$ cat src/rtl/winocnn_pkg.sv
// Shared types for the Winograd CNN result path: tile layout, result packet and writer FSM states.
package winocnn_pkg;

   localparam int WINO_DATA_W = 16;
   localparam int WINO_IDX_W  = 9;
   localparam int WINO_OD_W   = 8;

   typedef logic signed [WINO_DATA_W-1:0] elem_t;
   typedef elem_t [5:0][5:0]              tile6_t;

   typedef enum logic {
      SIZE_6X6 = 1'b0,
      SIZE_4X4 = 1'b1
   } size_type_e;

   typedef struct packed {
      tile6_t                 tile;
      size_type_e             size_type;
      logic [WINO_OD_W-1:0]   od;
      logic [WINO_IDX_W-1:0]  x;
      logic [WINO_IDX_W-1:0]  y;
      logic                   first;
   } result_pkt_t;

   typedef enum logic [2:0] {
      ST_IDLE = 3'd0,
      ST_LOAD = 3'd1,
      ST_ELEM = 3'd2,
      ST_RD   = 3'd3,
      ST_WB   = 3'd4
   } wr_state_e;

endpackage

$ cat src/rtl/result_tile_fifo.sv
// Small synchronous FIFO of result packets buffering tiles ahead of the serializing writer.
module result_tile_fifo
   import winocnn_pkg::*;
#(
   parameter int FIFO_DEPTH = 2
) (
   input  logic        clk,
   input  logic        reset,
   input  logic        i_push,
   input  result_pkt_t i_data,
   input  logic        i_pop,
   output result_pkt_t o_data,
   output logic        o_full,
   output logic        o_empty
);

   localparam int PTR_W = $clog2(FIFO_DEPTH);

   result_pkt_t      r_mem [FIFO_DEPTH];
   logic [PTR_W-1:0] r_wptr;
   logic [PTR_W-1:0] r_rptr;
   logic [PTR_W:0]   r_count;

   always_ff @(posedge clk or posedge reset) begin
      if (reset) begin
         r_wptr  <= '0;
         r_rptr  <= '0;
         r_count <= '0;
      end else begin
         if (i_push) r_wptr <= r_wptr + PTR_W'(1);
         if (i_pop)  r_rptr <= r_rptr + PTR_W'(1);
         if (i_push && !i_pop)
            r_count <= r_count + (PTR_W+1)'(1);
         else if (i_pop && !i_push)
            r_count <= r_count - (PTR_W+1)'(1);
      end
   end

   // storage carries data only, so it is left out of reset
   always_ff @(posedge clk) begin
      if (i_push) r_mem[r_wptr] <= i_data;
   end

   assign o_data  = r_mem[r_rptr];
   assign o_full  = (r_count == (PTR_W+1)'(FIFO_DEPTH));
   assign o_empty = (r_count == '0);

endmodule

$ cat src/rtl/pe_result_writer.sv
// Serializes Winograd result tiles into single-element OFM SRAM writes (overwrite or read-modify-write
// accumulate), clipping to the HxW map. Define WRITER_SAT_EN for a saturating accumulate.
module pe_result_writer
   import winocnn_pkg::*;
#(
   parameter int DATA_W     = WINO_DATA_W,
   parameter int IDX_W      = WINO_IDX_W,
   parameter int OD_W       = WINO_OD_W,
   parameter int ADDR_W     = 24,
   parameter int FIFO_DEPTH = 2
) (
   input  logic              clk,
   input  logic              reset,
   input  tile6_t            tile_i,
   input  logic              tile_valid_i,
   output logic              tile_ready_o,
   input  logic              tile_size_type_i,
   input  logic [OD_W-1:0]   tile_od_i,
   input  logic [IDX_W-1:0]  tile_x_i,
   input  logic [IDX_W-1:0]  tile_y_i,
   input  logic              tile_first_i,
   input  logic [IDX_W:0]    cfg_h_i,
   input  logic [IDX_W:0]    cfg_w_i,
   output logic [ADDR_W-1:0] mem_addr_o,
   output logic              mem_we_o,
   output logic [DATA_W-1:0] mem_wdata_o,
   output logic              mem_re_o,
   input  logic [DATA_W-1:0] mem_rdata_i,
   output logic              busy_o,
   output logic [15:0]       tiles_done_o
);

   wr_state_e                r_state;
   wr_state_e                w_state_nxt;
   result_pkt_t              r_pkt;
   logic [2:0]               r_i;
   logic [2:0]               r_j;
   logic signed [DATA_W-1:0] r_rdata;
   logic [15:0]              r_tiles_done;

   result_pkt_t              w_push_pkt;
   result_pkt_t              w_head;
   logic                     w_push;
   logic                     w_pop;
   logic                     w_full;
   logic                     w_empty;
   logic                     w_advance;
   logic                     w_last;
   logic [2:0]               w_last_idx;
   logic [IDX_W:0]           w_row;
   logic [IDX_W:0]           w_col;
   logic                     w_clip;
   logic [ADDR_W-1:0]        w_addr;
   logic signed [DATA_W-1:0] w_elem;

   function automatic logic signed [DATA_W-1:0] acc_sum(
      input logic signed [DATA_W-1:0] a,
      input logic signed [DATA_W-1:0] b
   );
`ifdef WRITER_SAT_EN
      logic signed [DATA_W:0] s;
      s = (DATA_W+1)'(a) + (DATA_W+1)'(b);
      // the two top bits disagree only when the sum left the DATA_W range
      if (s[DATA_W] != s[DATA_W-1])
         return s[DATA_W] ? {1'b1, {(DATA_W-1){1'b0}}} : {1'b0, {(DATA_W-1){1'b1}}};
      return s[DATA_W-1:0];
`else
      return a + b;
`endif
   endfunction

   always_comb begin
      w_push_pkt           = '0;
      w_push_pkt.tile      = tile_i;
      w_push_pkt.size_type = size_type_e'(tile_size_type_i);
      w_push_pkt.od        = tile_od_i;
      w_push_pkt.x         = tile_x_i;
      w_push_pkt.y         = tile_y_i;
      w_push_pkt.first     = tile_first_i;
   end

   assign w_push = tile_valid_i && !w_full;

   result_tile_fifo #(
      .FIFO_DEPTH (FIFO_DEPTH)
   ) u_fifo (
      .clk     (clk),
      .reset   (reset),
      .i_push  (w_push),
      .i_data  (w_push_pkt),
      .i_pop   (w_pop),
      .o_data  (w_head),
      .o_full  (w_full),
      .o_empty (w_empty)
   );

   assign w_last_idx = (r_pkt.size_type == SIZE_4X4) ? 3'd3 : 3'd5;
   assign w_last     = (r_i == w_last_idx) && (r_j == w_last_idx);
   assign w_row      = (IDX_W+1)'(r_pkt.x) + (IDX_W+1)'(r_i);
   assign w_col      = (IDX_W+1)'(r_pkt.y) + (IDX_W+1)'(r_j);
   assign w_clip     = (w_row >= cfg_h_i) || (w_col >= cfg_w_i);
   assign w_elem     = r_pkt.tile[r_i][r_j];
   assign w_addr     = ADDR_W'(r_pkt.od) * ADDR_W'(cfg_h_i) * ADDR_W'(cfg_w_i)
                     + ADDR_W'(w_row) * ADDR_W'(cfg_w_i) + ADDR_W'(w_col);

   always_ff @(posedge clk or posedge reset) begin
      if (reset) r_state <= ST_IDLE;
      else       r_state <= w_state_nxt;
   end

   always_comb begin
      w_state_nxt = r_state;
      w_pop       = 1'b0;
      w_advance   = 1'b0;
      mem_we_o    = 1'b0;
      mem_re_o    = 1'b0;
      mem_addr_o  = '0;
      mem_wdata_o = '0;
      case (r_state)
         ST_IDLE: begin
            if (!w_empty) w_state_nxt = ST_LOAD;
         end
         ST_LOAD: begin
            w_pop       = 1'b1;
            w_state_nxt = ST_ELEM;
         end
         ST_ELEM: begin
            if (w_clip) begin
               w_advance = 1'b1;
            end else if (r_pkt.first) begin
               mem_we_o    = 1'b1;
               mem_addr_o  = w_addr;
               mem_wdata_o = w_elem;
               w_advance   = 1'b1;
            end else begin
               mem_re_o    = 1'b1;
               mem_addr_o  = w_addr;
               w_state_nxt = ST_RD;
            end
         end
         ST_RD: begin
            w_state_nxt = ST_WB;
         end
         ST_WB: begin
            mem_we_o    = 1'b1;
            mem_addr_o  = w_addr;
            mem_wdata_o = acc_sum(r_rdata, w_elem);
            w_advance   = 1'b1;
            w_state_nxt = ST_ELEM;
         end
         default: w_state_nxt = ST_IDLE;
      endcase
      if (w_advance && w_last)
         w_state_nxt = w_empty ? ST_IDLE : ST_LOAD;
   end

   always_ff @(posedge clk or posedge reset) begin
      if (reset) begin
         r_i          <= '0;
         r_j          <= '0;
         r_tiles_done <= '0;
      end else if (w_pop) begin
         r_i <= '0;
         r_j <= '0;
      end else if (w_advance) begin
         if (r_j == w_last_idx) begin
            r_j <= '0;
            r_i <= r_i + 3'd1;
         end else begin
            r_j <= r_j + 3'd1;
         end
         if (w_last) r_tiles_done <= r_tiles_done + 16'd1;
      end
   end

   always_ff @(posedge clk) begin
      if (w_pop)              r_pkt   <= w_head;
      if (r_state == ST_RD)   r_rdata <= mem_rdata_i;
   end

   assign tile_ready_o = !w_full;
   assign busy_o       = !w_empty || (r_state != ST_IDLE);
   assign tiles_done_o = r_tiles_done;

endmodule

$ cat config.mk
export PLATFORM = ihp-sg13g2
export DESIGN_NAME = pe_result_writer
export DESIGN_NICKNAME = d
export VERILOG_FILES = /design/src/rtl/winocnn_pkg.sv /design/src/rtl/result_tile_fifo.sv /design/src/rtl/pe_result_writer.sv
export SDC_FILE = /design/constraint.sdc
export NUM_CORES = 2
export LEC_CHECK = 0
export BUFFER_PORTS_ARGS = -buffer_cell sg13g2_buf_2
export CORE_MARGIN = 25
export CORE_UTILIZATION = 55
export DETAILED_ROUTE_END_ITERATION = 10
export PLACE_DENSITY = 0.85
export SLEW_MARGIN = 10
export SYNTH_ARGS = -nofsm -noshare
export SYNTH_HDL_FRONTEND = slang
export SYNTH_SLANG_ARGS = --single-unit
$ cat constraint.sdc
create_clock -name clk -period 6.2 [get_ports clk]
set_clock_uncertainty 0.15 [all_clocks]
set_input_delay 0.62 -clock clk [delete_from_list [all_inputs] [get_ports clk]]
set_output_delay 0.62 -clock clk [all_outputs]
set_load 0.03 [all_outputs]
$ cat ihp-sg13g2_excerpts/config.mk
# From ihp-sg13g2/config.mk (excerpt)
# A value set with ?= is a default, which the design's own settings replace.
export DONT_USE_CELLS += \
sg13g2_lgcp_1 \
sg13g2_sighold \
sg13g2_slgcp_1 \
sg13g2_dfrbp_2
export CORE_MARGIN ?= 17.5
export PLACE_DENSITY ?= 0.65
export MIN_ROUTING_LAYER    ?= Metal2
export MAX_ROUTING_LAYER    ?= Metal5
$ cat ihp-sg13g2_excerpts/tech.lef
# From ihp-sg13g2/lef/sg13g2_tech.lef (excerpt)
LAYER Metal2
  TYPE ROUTING ;
  DIRECTION VERTICAL ;
  PITCH 0.48 ;
  WIDTH 0.20 ;
END Metal2
LAYER Metal3
  TYPE ROUTING ;
  DIRECTION HORIZONTAL ;
  PITCH 0.42 ;
  WIDTH 0.20 ;
END Metal3
LAYER Metal4
  TYPE ROUTING ;
  DIRECTION VERTICAL ;
  PITCH 0.48 ;
  WIDTH 0.20 ;
END Metal4
LAYER Metal5
  TYPE ROUTING ;
  DIRECTION HORIZONTAL ;
  PITCH 0.42 ;
  WIDTH 0.20 ;
END Metal5
# From ihp-sg13g2/lef/sg13g2_stdcell.lef (excerpt)
SITE CoreSite
  CLASS CORE ;
  SIZE 0.48 BY 3.78 ;
END CoreSite
$ cat ihp-sg13g2_excerpts/setRC.tcl
# From ihp-sg13g2/setRC.tcl (excerpt)
# Resistance in kohm and capacitance in pF, per um of wire. Final timing uses extracted values instead.
set_layer_rc -layer Metal2 -resistance 2.53519E-03 -capacitance 1.69121E-04
set_layer_rc -layer Metal3 -resistance 1.54329E-03 -capacitance 1.82832E-04
set_layer_rc -layer Metal4 -resistance 6.31424E-04 -capacitance 1.66454E-04
set_layer_rc -layer Metal5 -resistance 6.84051E-04 -capacitance 8.57431E-05
set_wire_rc -signal -resistance 2.07259E-03 -capacitance 1.73072E-04
set_wire_rc -clock -resistance 2.48603E-03 -capacitance 1.44812E-04
$ cat ihp-sg13g2_excerpts/cells.lib
/* Excerpt of the cell library that the flow read, with its values unchanged. Cells: for some kinds
   of gate, the type with the most total area after synthesis. Some cells of the worst setup path
   after synthesis are included. Delay tables are given for some arcs of that path. Other cells,
   attributes and tables are omitted. */
/* ihp-sg13g2/lib/sg13g2_stdcell_typ_1p20V_25C.lib */
library (sg13g2_stdcell_typ_1p20V_25C) {
  delay_model : table_lookup;
  capacitive_load_unit (1,pf);
  leakage_power_unit : "1pW";
  time_unit : "1ns";
  voltage_unit : "1V";
  nom_temperature : 25;
  nom_voltage : 1.2;
  operating_conditions (sg13g2_stdcell_typ_1p20V_25C) {
    process : 1;
    temperature : 25;
    voltage : 1.2;
  }
  lu_table_template (TIMING_DELAY_7x7ds1) {
    variable_1 : input_net_transition;
    variable_2 : total_output_net_capacitance;
  }
  cell (sg13g2_a21oi_1) {
    area : 9.072;
    pin (Y) {
      direction : "output";
      function : "!((A1*A2)+B1)";
      timing () {
        related_pin : "A1";
        timing_sense : negative_unate;
        timing_type : combinational;
        cell_rise (TIMING_DELAY_7x7ds1) {
          index_1 ("0.0186, 0.0966, 0.174, 0.3294, 0.6408, 1.263, 2.5074");
          index_2 ("0.001, 0.0234, 0.039, 0.0648, 0.108, 0.18, 0.3");
          values ( \
            "0.0469102, 0.178703, 0.268736, 0.417645, 0.666346, 1.08112, 1.77306", \
            "0.0726478, 0.211162, 0.301619, 0.450773, 0.700058, 1.11469, 1.80719", \
            "0.0867366, 0.238452, 0.33006, 0.479457, 0.728737, 1.14493, 1.8359", \
            "0.104241, 0.286579, 0.384197, 0.536899, 0.787412, 1.20277, 1.8944", \
            "0.123357, 0.362764, 0.476565, 0.644055, 0.90416, 1.32262, 2.015", \
            "0.142695, 0.469674, 0.613915, 0.814119, 1.10644, 1.5496, 2.25152", \
            "0.167298, 0.610371, 0.806202, 1.06678, 1.42268, 1.93598, 2.69387" \
          );
        }
      }
    }
    pin (A1) {
      direction : "input";
      capacitance : 0.00301392;
      rise_capacitance : 0.00298592;
      fall_capacitance : 0.00304192;
    }
    pin (A2) {
      direction : "input";
      capacitance : 0.00304949;
      rise_capacitance : 0.00309582;
      fall_capacitance : 0.00300316;
    }
    pin (B1) {
      direction : "input";
      capacitance : 0.00287829;
      rise_capacitance : 0.0029488;
      fall_capacitance : 0.00280779;
    }
  }
  cell (sg13g2_dfrbpq_1) {
    area : 48.9888;
    cell_leakage_power : 510.516;
    pin (Q) {
      direction : "output";
      function : "IQ";
    }
    pin (CLK) {
      direction : "input";
      capacitance : 0.00276968;
      rise_capacitance : 0.00296935;
      fall_capacitance : 0.00253673;
    }
    pin (D) {
      direction : "input";
      capacitance : 0.00141962;
      rise_capacitance : 0.00140953;
      fall_capacitance : 0.00142972;
    }
    pin (RESET_B) {
      direction : "input";
      capacitance : 0.00508666;
      rise_capacitance : 0.00509659;
      fall_capacitance : 0.00507838;
    }
    ff (IQ,IQN) {
      clear : "RESET_B'";
      clocked_on : "CLK";
      next_state : "D";
    }
  }
  cell (sg13g2_mux2_1) {
    area : 18.144;
    cell_leakage_power : 246.339;
    pin (X) {
      direction : "output";
      function : "(!S*A0)+(S*A1)";
    }
    pin (A0) {
      direction : "input";
      capacitance : 0.00278055;
      rise_capacitance : 0.00282301;
      fall_capacitance : 0.00273808;
    }
    pin (A1) {
      direction : "input";
      capacitance : 0.00288461;
      rise_capacitance : 0.0029269;
      fall_capacitance : 0.00284232;
    }
    pin (S) {
      direction : "input";
      capacitance : 0.00505031;
      rise_capacitance : 0.00509659;
      fall_capacitance : 0.00500403;
    }
  }
  cell (sg13g2_nand2_1) {
    area : 7.2576;
    cell_leakage_power : 81.2456;
    pin (Y) {
      direction : "output";
      function : "!(A*B)";
    }
    pin (A) {
      direction : "input";
      capacitance : 0.00288593;
      rise_capacitance : 0.00292764;
      fall_capacitance : 0.00284422;
    }
    pin (B) {
      direction : "input";
      capacitance : 0.00297812;
      rise_capacitance : 0.00309603;
      fall_capacitance : 0.0028602;
    }
  }
  cell (sg13g2_o21ai_1) {
    area : 9.072;
    cell_leakage_power : 126.64;
    pin (Y) {
      direction : "output";
      function : "!((A1+A2)*B1)";
    }
    pin (A1) {
      direction : "input";
      capacitance : 0.00337155;
      rise_capacitance : 0.00346418;
      fall_capacitance : 0.00327892;
    }
    pin (A2) {
      direction : "input";
      capacitance : 0.0033406;
      rise_capacitance : 0.00352754;
      fall_capacitance : 0.00315366;
    }
    pin (B1) {
      direction : "input";
      capacitance : 0.00320963;
      rise_capacitance : 0.00329962;
      fall_capacitance : 0.00311964;
    }
  }
  cell (sg13g2_xnor2_1) {
    area : 14.5152;
    pin (Y) {
      direction : "output";
      function : "!(A^B)";
      timing () {
        related_pin : "B";
        timing_sense : non_unate;
        timing_type : combinational;
        cell_fall (TIMING_DELAY_7x7ds1) {
          index_1 ("0.0186, 0.0966, 0.174, 0.3294, 0.6408, 1.263, 2.5074");
          index_2 ("0.001, 0.0234, 0.039, 0.0648, 0.108, 0.18, 0.3");
          values ( \
            "0.0417193, 0.137047, 0.201079, 0.306714, 0.483506, 0.778165, 1.26886", \
            "0.0675306, 0.173567, 0.238452, 0.344595, 0.521668, 0.816716, 1.30723", \
            "0.0833229, 0.204682, 0.272579, 0.380088, 0.557519, 0.852631, 1.3439", \
            "0.103702, 0.256029, 0.332223, 0.44697, 0.62826, 0.924057, 1.41522", \
            "0.127592, 0.335639, 0.429565, 0.561897, 0.759877, 1.06631, 1.56026", \
            "0.154377, 0.452272, 0.576103, 0.743953, 0.978479, 1.3217, 1.84264", \
            "0.190643, 0.607598, 0.784516, 1.01205, 1.31491, 1.73413, 2.3301" \
          );
        }
      }
    }
    pin (A) {
      direction : "input";
      capacitance : 0.00562179;
      rise_capacitance : 0.00565498;
      fall_capacitance : 0.0055886;
    }
    pin (B) {
      direction : "input";
      capacitance : 0.00508831;
      rise_capacitance : 0.00510961;
      fall_capacitance : 0.00506701;
    }
  }
}
* Yosys cells after proc, flatten, opt, wreduce, memory -nomap -nowiden
Memory sizes are Yosys's and may differ from the RTL's. A register that Yosys moved wholly into a read port is not among the register bits.
Cells that the tools add are included.
** Cells by class
- Reductions and logical operators :: 21
- Magnitude comparators :: 4
- Multiply operators :: 3
- Bitwise logic cells :: 1
- Add/sub/neg operators :: 12
- Equal/unequal tests :: 10
- Multiplexer cells :: 35
** Operator list (count)
- $bmux 96 s3 :: 1
- $mux 96 :: 1
- $bmux 16 s3 :: 1
- $mux 16 :: 3
- $pmux 24 s2 :: 1
- $mux 3 :: 11
- $pmux 16 s2 :: 1
- $add 24x10->24 :: 1
- $add 24x20->24 :: 1
- $mul 18x10->24 :: 1
- $mux 24 :: 1
- $add 9x3->10 :: 2
- $ge 10x10->1 :: 2
- $mul 10x10->20 :: 1
- $mul 8x10->18 :: 1
- $add 16x1->16 const B :: 1
- $add 16x16->16 :: 1
- $pmux 3 s4 :: 1
- $mux 1 :: 10
- $ne 3x3->1 const B :: 3
- $lt 3x4->1 const B :: 2
- $add 3x1->3 const B :: 2
- $eq 3x2->1 const B :: 2
- $eq 3x3->1 :: 2
- 19 further kinds :: 33
** Word-level totals
- Bits in registers :: 45
- Memories kept :: 1
- RAM bits :: 1208
** Memory list
- u_fifo.r_mem :: depth 2, width 604, read ports 1, clocked after memory_dff 1, wr ports 1, RTL line result_tile_fifo.sv:19 : result_pkt_t r_mem [FIFO_DEPTH];

* Longest topological paths before layout
- Depth after elaboration :: 8
- Gate-level depth with buffers :: 54

* Hierarchy
Synthesis repeated with hierarchy kept, for this count alone.
** Second synthesis, totals
- Cell total of the unflattened synthesis :: 8916
- Area, all modules :: 190311.3 sq um
** Modules (own cells, without submodules)
- result_tile_fifo :: cells an instance 3253, area each 100416.2 sq um, instances 1
- pe_result_writer :: cells an instance 5663, area each 89895.1 sq um, instances 1

* Least setup slack after synthesis
No wires, ideal clock.
- Path kind :: input to output
- Start :: input cfg_h_i[4]
- End :: output mem_addr_o[22]
- Stages :: 47
- Slack :: -0.440 ns
- Arrival :: 5.870 ns
- Path through :: buf_8 nand2_1 xor2_1 xnor2_1 xnor2_1 buf_2 mux2_1 nor4_1 xor2_1 buf_8 a221oi_1 buf_4 or3_1 buf_8 a21o_1 buf_2 a221oi_1 buf_4 (+11 left out) xnor2_1 xnor2_1 xnor2_1 xor2_1 xnor2_1 xor2_1 xnor2_1 buf_8 or2_2 a22oi_1 nand4_1 buf_4 buf_16 nor2_2 o21ai_1 a21o_1 a21o_1 a21oi_1
** On the way
- Word-level cells in the longest chain between the ends :: 6
** Ends and longest elaborated chain
- start, declared :: RTL line pe_result_writer.sv:22 : input logic [IDX_W:0] cfg_h_i,
- $mul 8x10->18 :: RTL line pe_result_writer.sv:103 : assign w_addr = ADDR_W'(r_pkt.od) * ADDR_W'(cfg_h_i) * ADDR_W'(cfg_w_i)
- $mul 18x10->24 :: RTL line pe_result_writer.sv:103
- $add 24x20->24 :: RTL line pe_result_writer.sv:104 : + ADDR_W'(w_row) * ADDR_W'(cfg_w_i) + ADDR_W'(w_col);
- $add 24x10->24 :: RTL line pe_result_writer.sv:104
- $mux 24 :: RTL line pe_result_writer.sv:128 : if (w_clip) begin
- $pmux 24 s2 * :: RTL line pe_result_writer.sv:119 : case (r_state)
- end, declared :: RTL line pe_result_writer.sv:24 : output logic [ADDR_W-1:0] mem_addr_o,
Every way passes the cells marked *; elsewhere a longest branch is shown, timed or not.

* Final worst setup path
- Start :: input cfg_h_i[1]
- End :: output mem_addr_o[18]
The elaborated chain is that of the path after synthesis.

* Use of the excerpt's cells after synthesis
** Instances and area
- dfrbpq_1 :: count 1857, total area 90972.2 sq um
- mux2_1 :: count 1367, total area 24802.8 sq um
- o21ai_1 :: count 985, total area 8935.9 sq um
- nand2_1 :: count 1166, total area 8462.4 sq um
- a21oi_1 :: count 889, total area 8065.0 sq um
- xnor2_1 :: count 447, total area 6488.3 sq um
- other types (38) :: count 3632, total area 38661.1 sq um
- all cells :: count 10343, total area 186387.7 sq um

* Slew, load and delay along the worst setup path after synthesis
No wires, ideal clock.
** Start of the path
- Path kind :: input to output
- Arrival at the input port :: 0.6200 ns
** Arcs
- buf_8 :: arc A->X, edges rise->rise, input slew 0.0000 ns, fanout 6, output load 0.0240 pF, cell delay 0.0558 ns
- nand2_1 :: arc B->Y, edges rise->fall, input slew 0.0246 ns, fanout 1, output load 0.0057 pF, cell delay 0.0566 ns
- xor2_1 :: arc A->X, edges fall->fall, input slew 0.0456 ns, fanout 1, output load 0.0051 pF, cell delay 0.1089 ns
- xnor2_1 :: arc B->Y, edges fall->rise, input slew 0.0539 ns, fanout 4, output load 0.0142 pF, cell delay 0.1402 ns
- xnor2_1 :: arc B->Y, edges rise->rise, input slew 0.1496 ns, fanout 1, output load 0.0027 pF, cell delay 0.1201 ns
- buf_2 :: arc A->X, edges rise->rise, input slew 0.0744 ns, fanout 7, output load 0.0218 pF, cell delay 0.1152 ns
- mux2_1 :: arc S->X, edges rise->fall, input slew 0.0571 ns, fanout 1, output load 0.0027 pF, cell delay 0.1602 ns
- nor4_1 :: arc D->Y, edges fall->rise, input slew 0.0352 ns, fanout 2, output load 0.0103 pF, cell delay 0.1887 ns
- xor2_1 :: arc B->X, edges rise->rise, input slew 0.2320 ns, fanout 1, output load 0.0087 pF, cell delay 0.1842 ns
- buf_8 :: arc A->X, edges rise->rise, input slew 0.1106 ns, fanout 5, output load 0.0201 pF, cell delay 0.1058 ns
- a221oi_1 :: arc A2->Y, edges rise->fall, input slew 0.0279 ns, fanout 1, output load 0.0036 pF, cell delay 0.0706 ns
- buf_4 :: arc A->X, edges fall->fall, input slew 0.0685 ns, fanout 4, output load 0.0110 pF, cell delay 0.0934 ns
- (+23 left out)
- xnor2_1 :: arc B->Y, edges rise->fall, input slew 0.0761 ns, fanout 1, output load 0.0084 pF, cell delay 0.0950 ns
- buf_8 :: arc A->X, edges fall->fall, input slew 0.0717 ns, fanout 7, output load 0.0237 pF, cell delay 0.0964 ns
- or2_2 :: arc A->X, edges fall->fall, input slew 0.0262 ns, fanout 1, output load 0.0031 pF, cell delay 0.1272 ns
- a22oi_1 :: arc A1->Y, edges fall->rise, input slew 0.0335 ns, fanout 1, output load 0.0031 pF, cell delay 0.0719 ns
- nand4_1 :: arc B->Y, edges rise->fall, input slew 0.0724 ns, fanout 1, output load 0.0036 pF, cell delay 0.1098 ns
- buf_4 :: arc A->X, edges fall->fall, input slew 0.0825 ns, fanout 3, output load 0.0255 pF, cell delay 0.1103 ns
- buf_16 :: arc A->X, edges fall->fall, input slew 0.0361 ns, fanout 10, output load 0.0412 pF, cell delay 0.0786 ns
- nor2_2 :: arc A->Y, edges fall->rise, input slew 0.0242 ns, fanout 2, output load 0.0066 pF, cell delay 0.0578 ns
- o21ai_1 :: arc A1->Y, edges rise->fall, input slew 0.0460 ns, fanout 1, output load 0.0027 pF, cell delay 0.0633 ns
- a21o_1 :: arc A1->X, edges fall->fall, input slew 0.0393 ns, fanout 2, output load 0.0056 pF, cell delay 0.1131 ns
- a21o_1 :: arc A1->X, edges fall->fall, input slew 0.0352 ns, fanout 1, output load 0.0030 pF, cell delay 0.1042 ns
- a21oi_1 :: arc A1->Y, edges fall->rise, input slew 0.0283 ns, fanout 1, output load 0.0300 pF, cell delay 0.2209 ns
** At the end point
- Arrival :: 5.8705 ns
- Required time :: 5.4300 ns
- Slack :: -0.4405 ns

==> flow_summary.toml <==
[detailed_routing]
wl_metal2_um = 252000
dr_wl_metal3_um = 191000
routed-wl-metal4_um = 52800
wl_um = 498000
drtIter0Drc = 8589
ant_nets = 0
vias = 92900
vias_per_cell = 6.39
drc_errors = 0
firstDrtPassIters = 7
avgRoutedWirePerCell_um = 34.3

[cells_and_area]
layout.cells.non_filler = 14500
drive_gt1_share_pct = 10.2
layout_commonest_cell = "buf_1"
mostFrequentLayoutCells = "buf_1 (2,139), dfrbpq_1 (1,853), tiehi (1,828)"
syn_to_final_growth_pct = 23.7
nets = 15200
final_area_mm2 = 0.231

[timing]
period_share_pct = 117
worst_pin_slew_ns = 1.19
rsz0062_at_grt = "true"
relSlewSlack_pct = 52.4
fin_ws_ns = -1.04
layout_min_cycle_time_ns = 7.24
setup_violations = 13
timing.hold.ws_ns = 0.129
final_max_slew_viol_count = 0
hold_viol = 0
drv_fanout = 1
setup-tns-final_ns = -7.37
fmax_ghz = 0.138

[floorplanning]
start_util_pct = 55.4
core_area_mm2 = 0.336
core.rowCount = 153
die_area_mm2 = 0.400
ios = 703
die_w_um = 632
die_h_um = 632
taps = 0

[synthesis]
netlist_top_cells_area = "dfrbpq_1 (49%), mux2_1 (13%), o21ai_1 (4.8%)"
seq_area_frac_synth_pct = 48.8
yosys_warnings = 1
synth_cells = 10300
synth_area_mm2 = 0.186
synth_top_area_cell = "dfrbpq_1"
ys_ff_latch = 1857
yosysUniqueCellTypes = 44
avgSynthCellArea_um2 = 18.0
yosysTopAreaCellShare_pct = 48.8

[clocking]
cts_tree = "done"
cts-root-buf = "buf_16"
cts_buffer_depth = 4
cts_htree_levels = 6
clkTransAtPathRegs_ns = 0.02
cts_buffers = 314
clock_latency_ns = 0.47
cts.sinks = 1857

[placed_design]
dp_cells = 13900
place.gp.congestion = 0.606
place_hpwl_um = 385000
io_buffers = 702
place_area_mm2 = 0.212

[grt]
grt_pass1_vias = 88100
grt_overflow = 0
grt_max_degree = 17
grt_usage_pct = 15.5
grt_pass1_wl_um = 713000
antenna_found_initial = 32

[worst_setup_path]
crit_top_cell = "buf_2"
path_max_fanout = 6
critPathKind = "input port to output port"
crit_path_start_kind = "input port"
slowest_delay_ns = 0.26
cp.arrival_ns = 6.47
cp-end-kind = "output port"
slowest_stage = "a221oi_1"
cp.required_ns = 5.43

[run_status]
violations = "fanout limit, setup timing"
status = "finished, violations left"

[min_path]
hp-class = "flop to flop"

[job]
drv_cap = 0
==> area by class of cell <==
| class | count | area (µm²) |
|---|---|---|
| fill | 14000 | 106000 |
| sequential | 1857 | 91000 |
| multi-input combinational | 7271 | 84800 |
| timing repair buffer | 3120 | 25500 |
| clock buffer | 338 | 15300 |
| tie | 1828 | 13300 |
| inverter | 126 | 700 |
| antenna | 4 | 21.8 |
| clock inverter | 2 | 10.9 |
==> per-stage QoR <==
stage               utilization (%)  setup WS, ns
floorplan                         -        -0.376
global placement               63.1        -0.743
detailed placement             63.1         -1.01
CTS                            68.2        -0.923
global route                   68.6         -1.76
finish                         68.6         -1.04
==> layer usage <==
| metal | vias up | part of all wire (%) | GRT usage, % |
|---|---|---|---|
| Metal5 | - | 0.55 | 0.221 |
| Metal4 | 193 | 11 | 2.73 |
| Metal3 | 5745 | 38 | 21.3 |
| Metal2 | 43400 | 50 | 39.6 |
| Metal1 | 43500 | - | - |
==> flip-flops by register name, indices dropped and copies added (netlist names) <==
| register | count |
|---|---|
| r_j | 3 |
| u_fifo.r_count | 2 |
| u_fifo.r_mem | 1208 |
| r_rdata | 16 |
| u_fifo.r_wptr | 1 |
| u_fifo.r_rptr | 1 |
| r_state | 3 |
| r_pkt | 604 |
| tiles_done_o | 16 |
| r_i | 3 |
==> cell usage after synthesis <==
master and instances:
or2_1 67, nand4_1 82, and2_2 1, a22oi_1 148, xor2_1 184, a21oi_1 889, inv_1 123, and3_2 1
nor3_2 2, buf_4 54, mux2_2 1, dfrbpq_1 1857, or2_2 10, nand3_1 164, o21ai_1 985, nand3b_1 23
nor2_1 332, xnor2_1 447, buf_16 27, mux2_1 1367, nor4_1 26, and4_2 1, nor2_2 7, nor2b_2 1
a21oi_2 16, and2_1 133, nor4_2 4, or3_1 23, nand2b_1 74, nor2b_1 672, nor3_1 88, and4_1 12
nand2_2 19, and3_1 42, nand2_1 1166, a21o_1 92, a221oi_1 68, buf_1 832, buf_8 55, or4_1 8
buf_2 120, tiehi 1, mux4_1 116, inv_2 3
==> critical path, delay by kind of cell <==
kind	cells	cell delay [ns]
AND/OR/NAND/NOR	13	1.59
XOR/XNOR	5	0.62
AO/OA/AOI/OAI	14	1.96
buffers and inverters	16	1.70
==> cells by family after synthesis <==
kind of cell / synth area share [%]
other: 0.00389
and+or+nand+nor: 13.4
buffers and inverters: 5.97
DFF: 48.8
xor gates and xnor gates: 4.91
AOI/OAI and AO/OA: 11.3
muxes: 15.7
==> path summary, 6_finish.rpt <==
path | from | to | cells after the start | slack, ns
max in group asynchronous | reset | r_j[0] | 4 | 4.88
max reg2reg | r_pkt[11] | tiles_done_o[15] | 30 | 1.29
min reg2reg | r_pkt[328] | r_pkt[328] | 2 | 0.13
min in group asynchronous | reset | tiles_done_o[14] | 2 | 0.34
min | r_pkt[328] | r_pkt[328] | 2 | 0.13
max | cfg_h_i[1] | mem_addr_o[18] | 48 | -1.04
==> what timing repair did <==
action | 4_1_cts | 5_1_grt
hold buffers | 0 | 6
setup endpoints to repair | 19 | 17
setup buffers | 164 | 99
resized for setup | 151 | 81
hold endpoints to repair | 0 | 6
pin swaps | 140 | 169
Power is not shown: default switching activity piles up to over one toggle a cycle in this logic, so the estimate is an artifact.
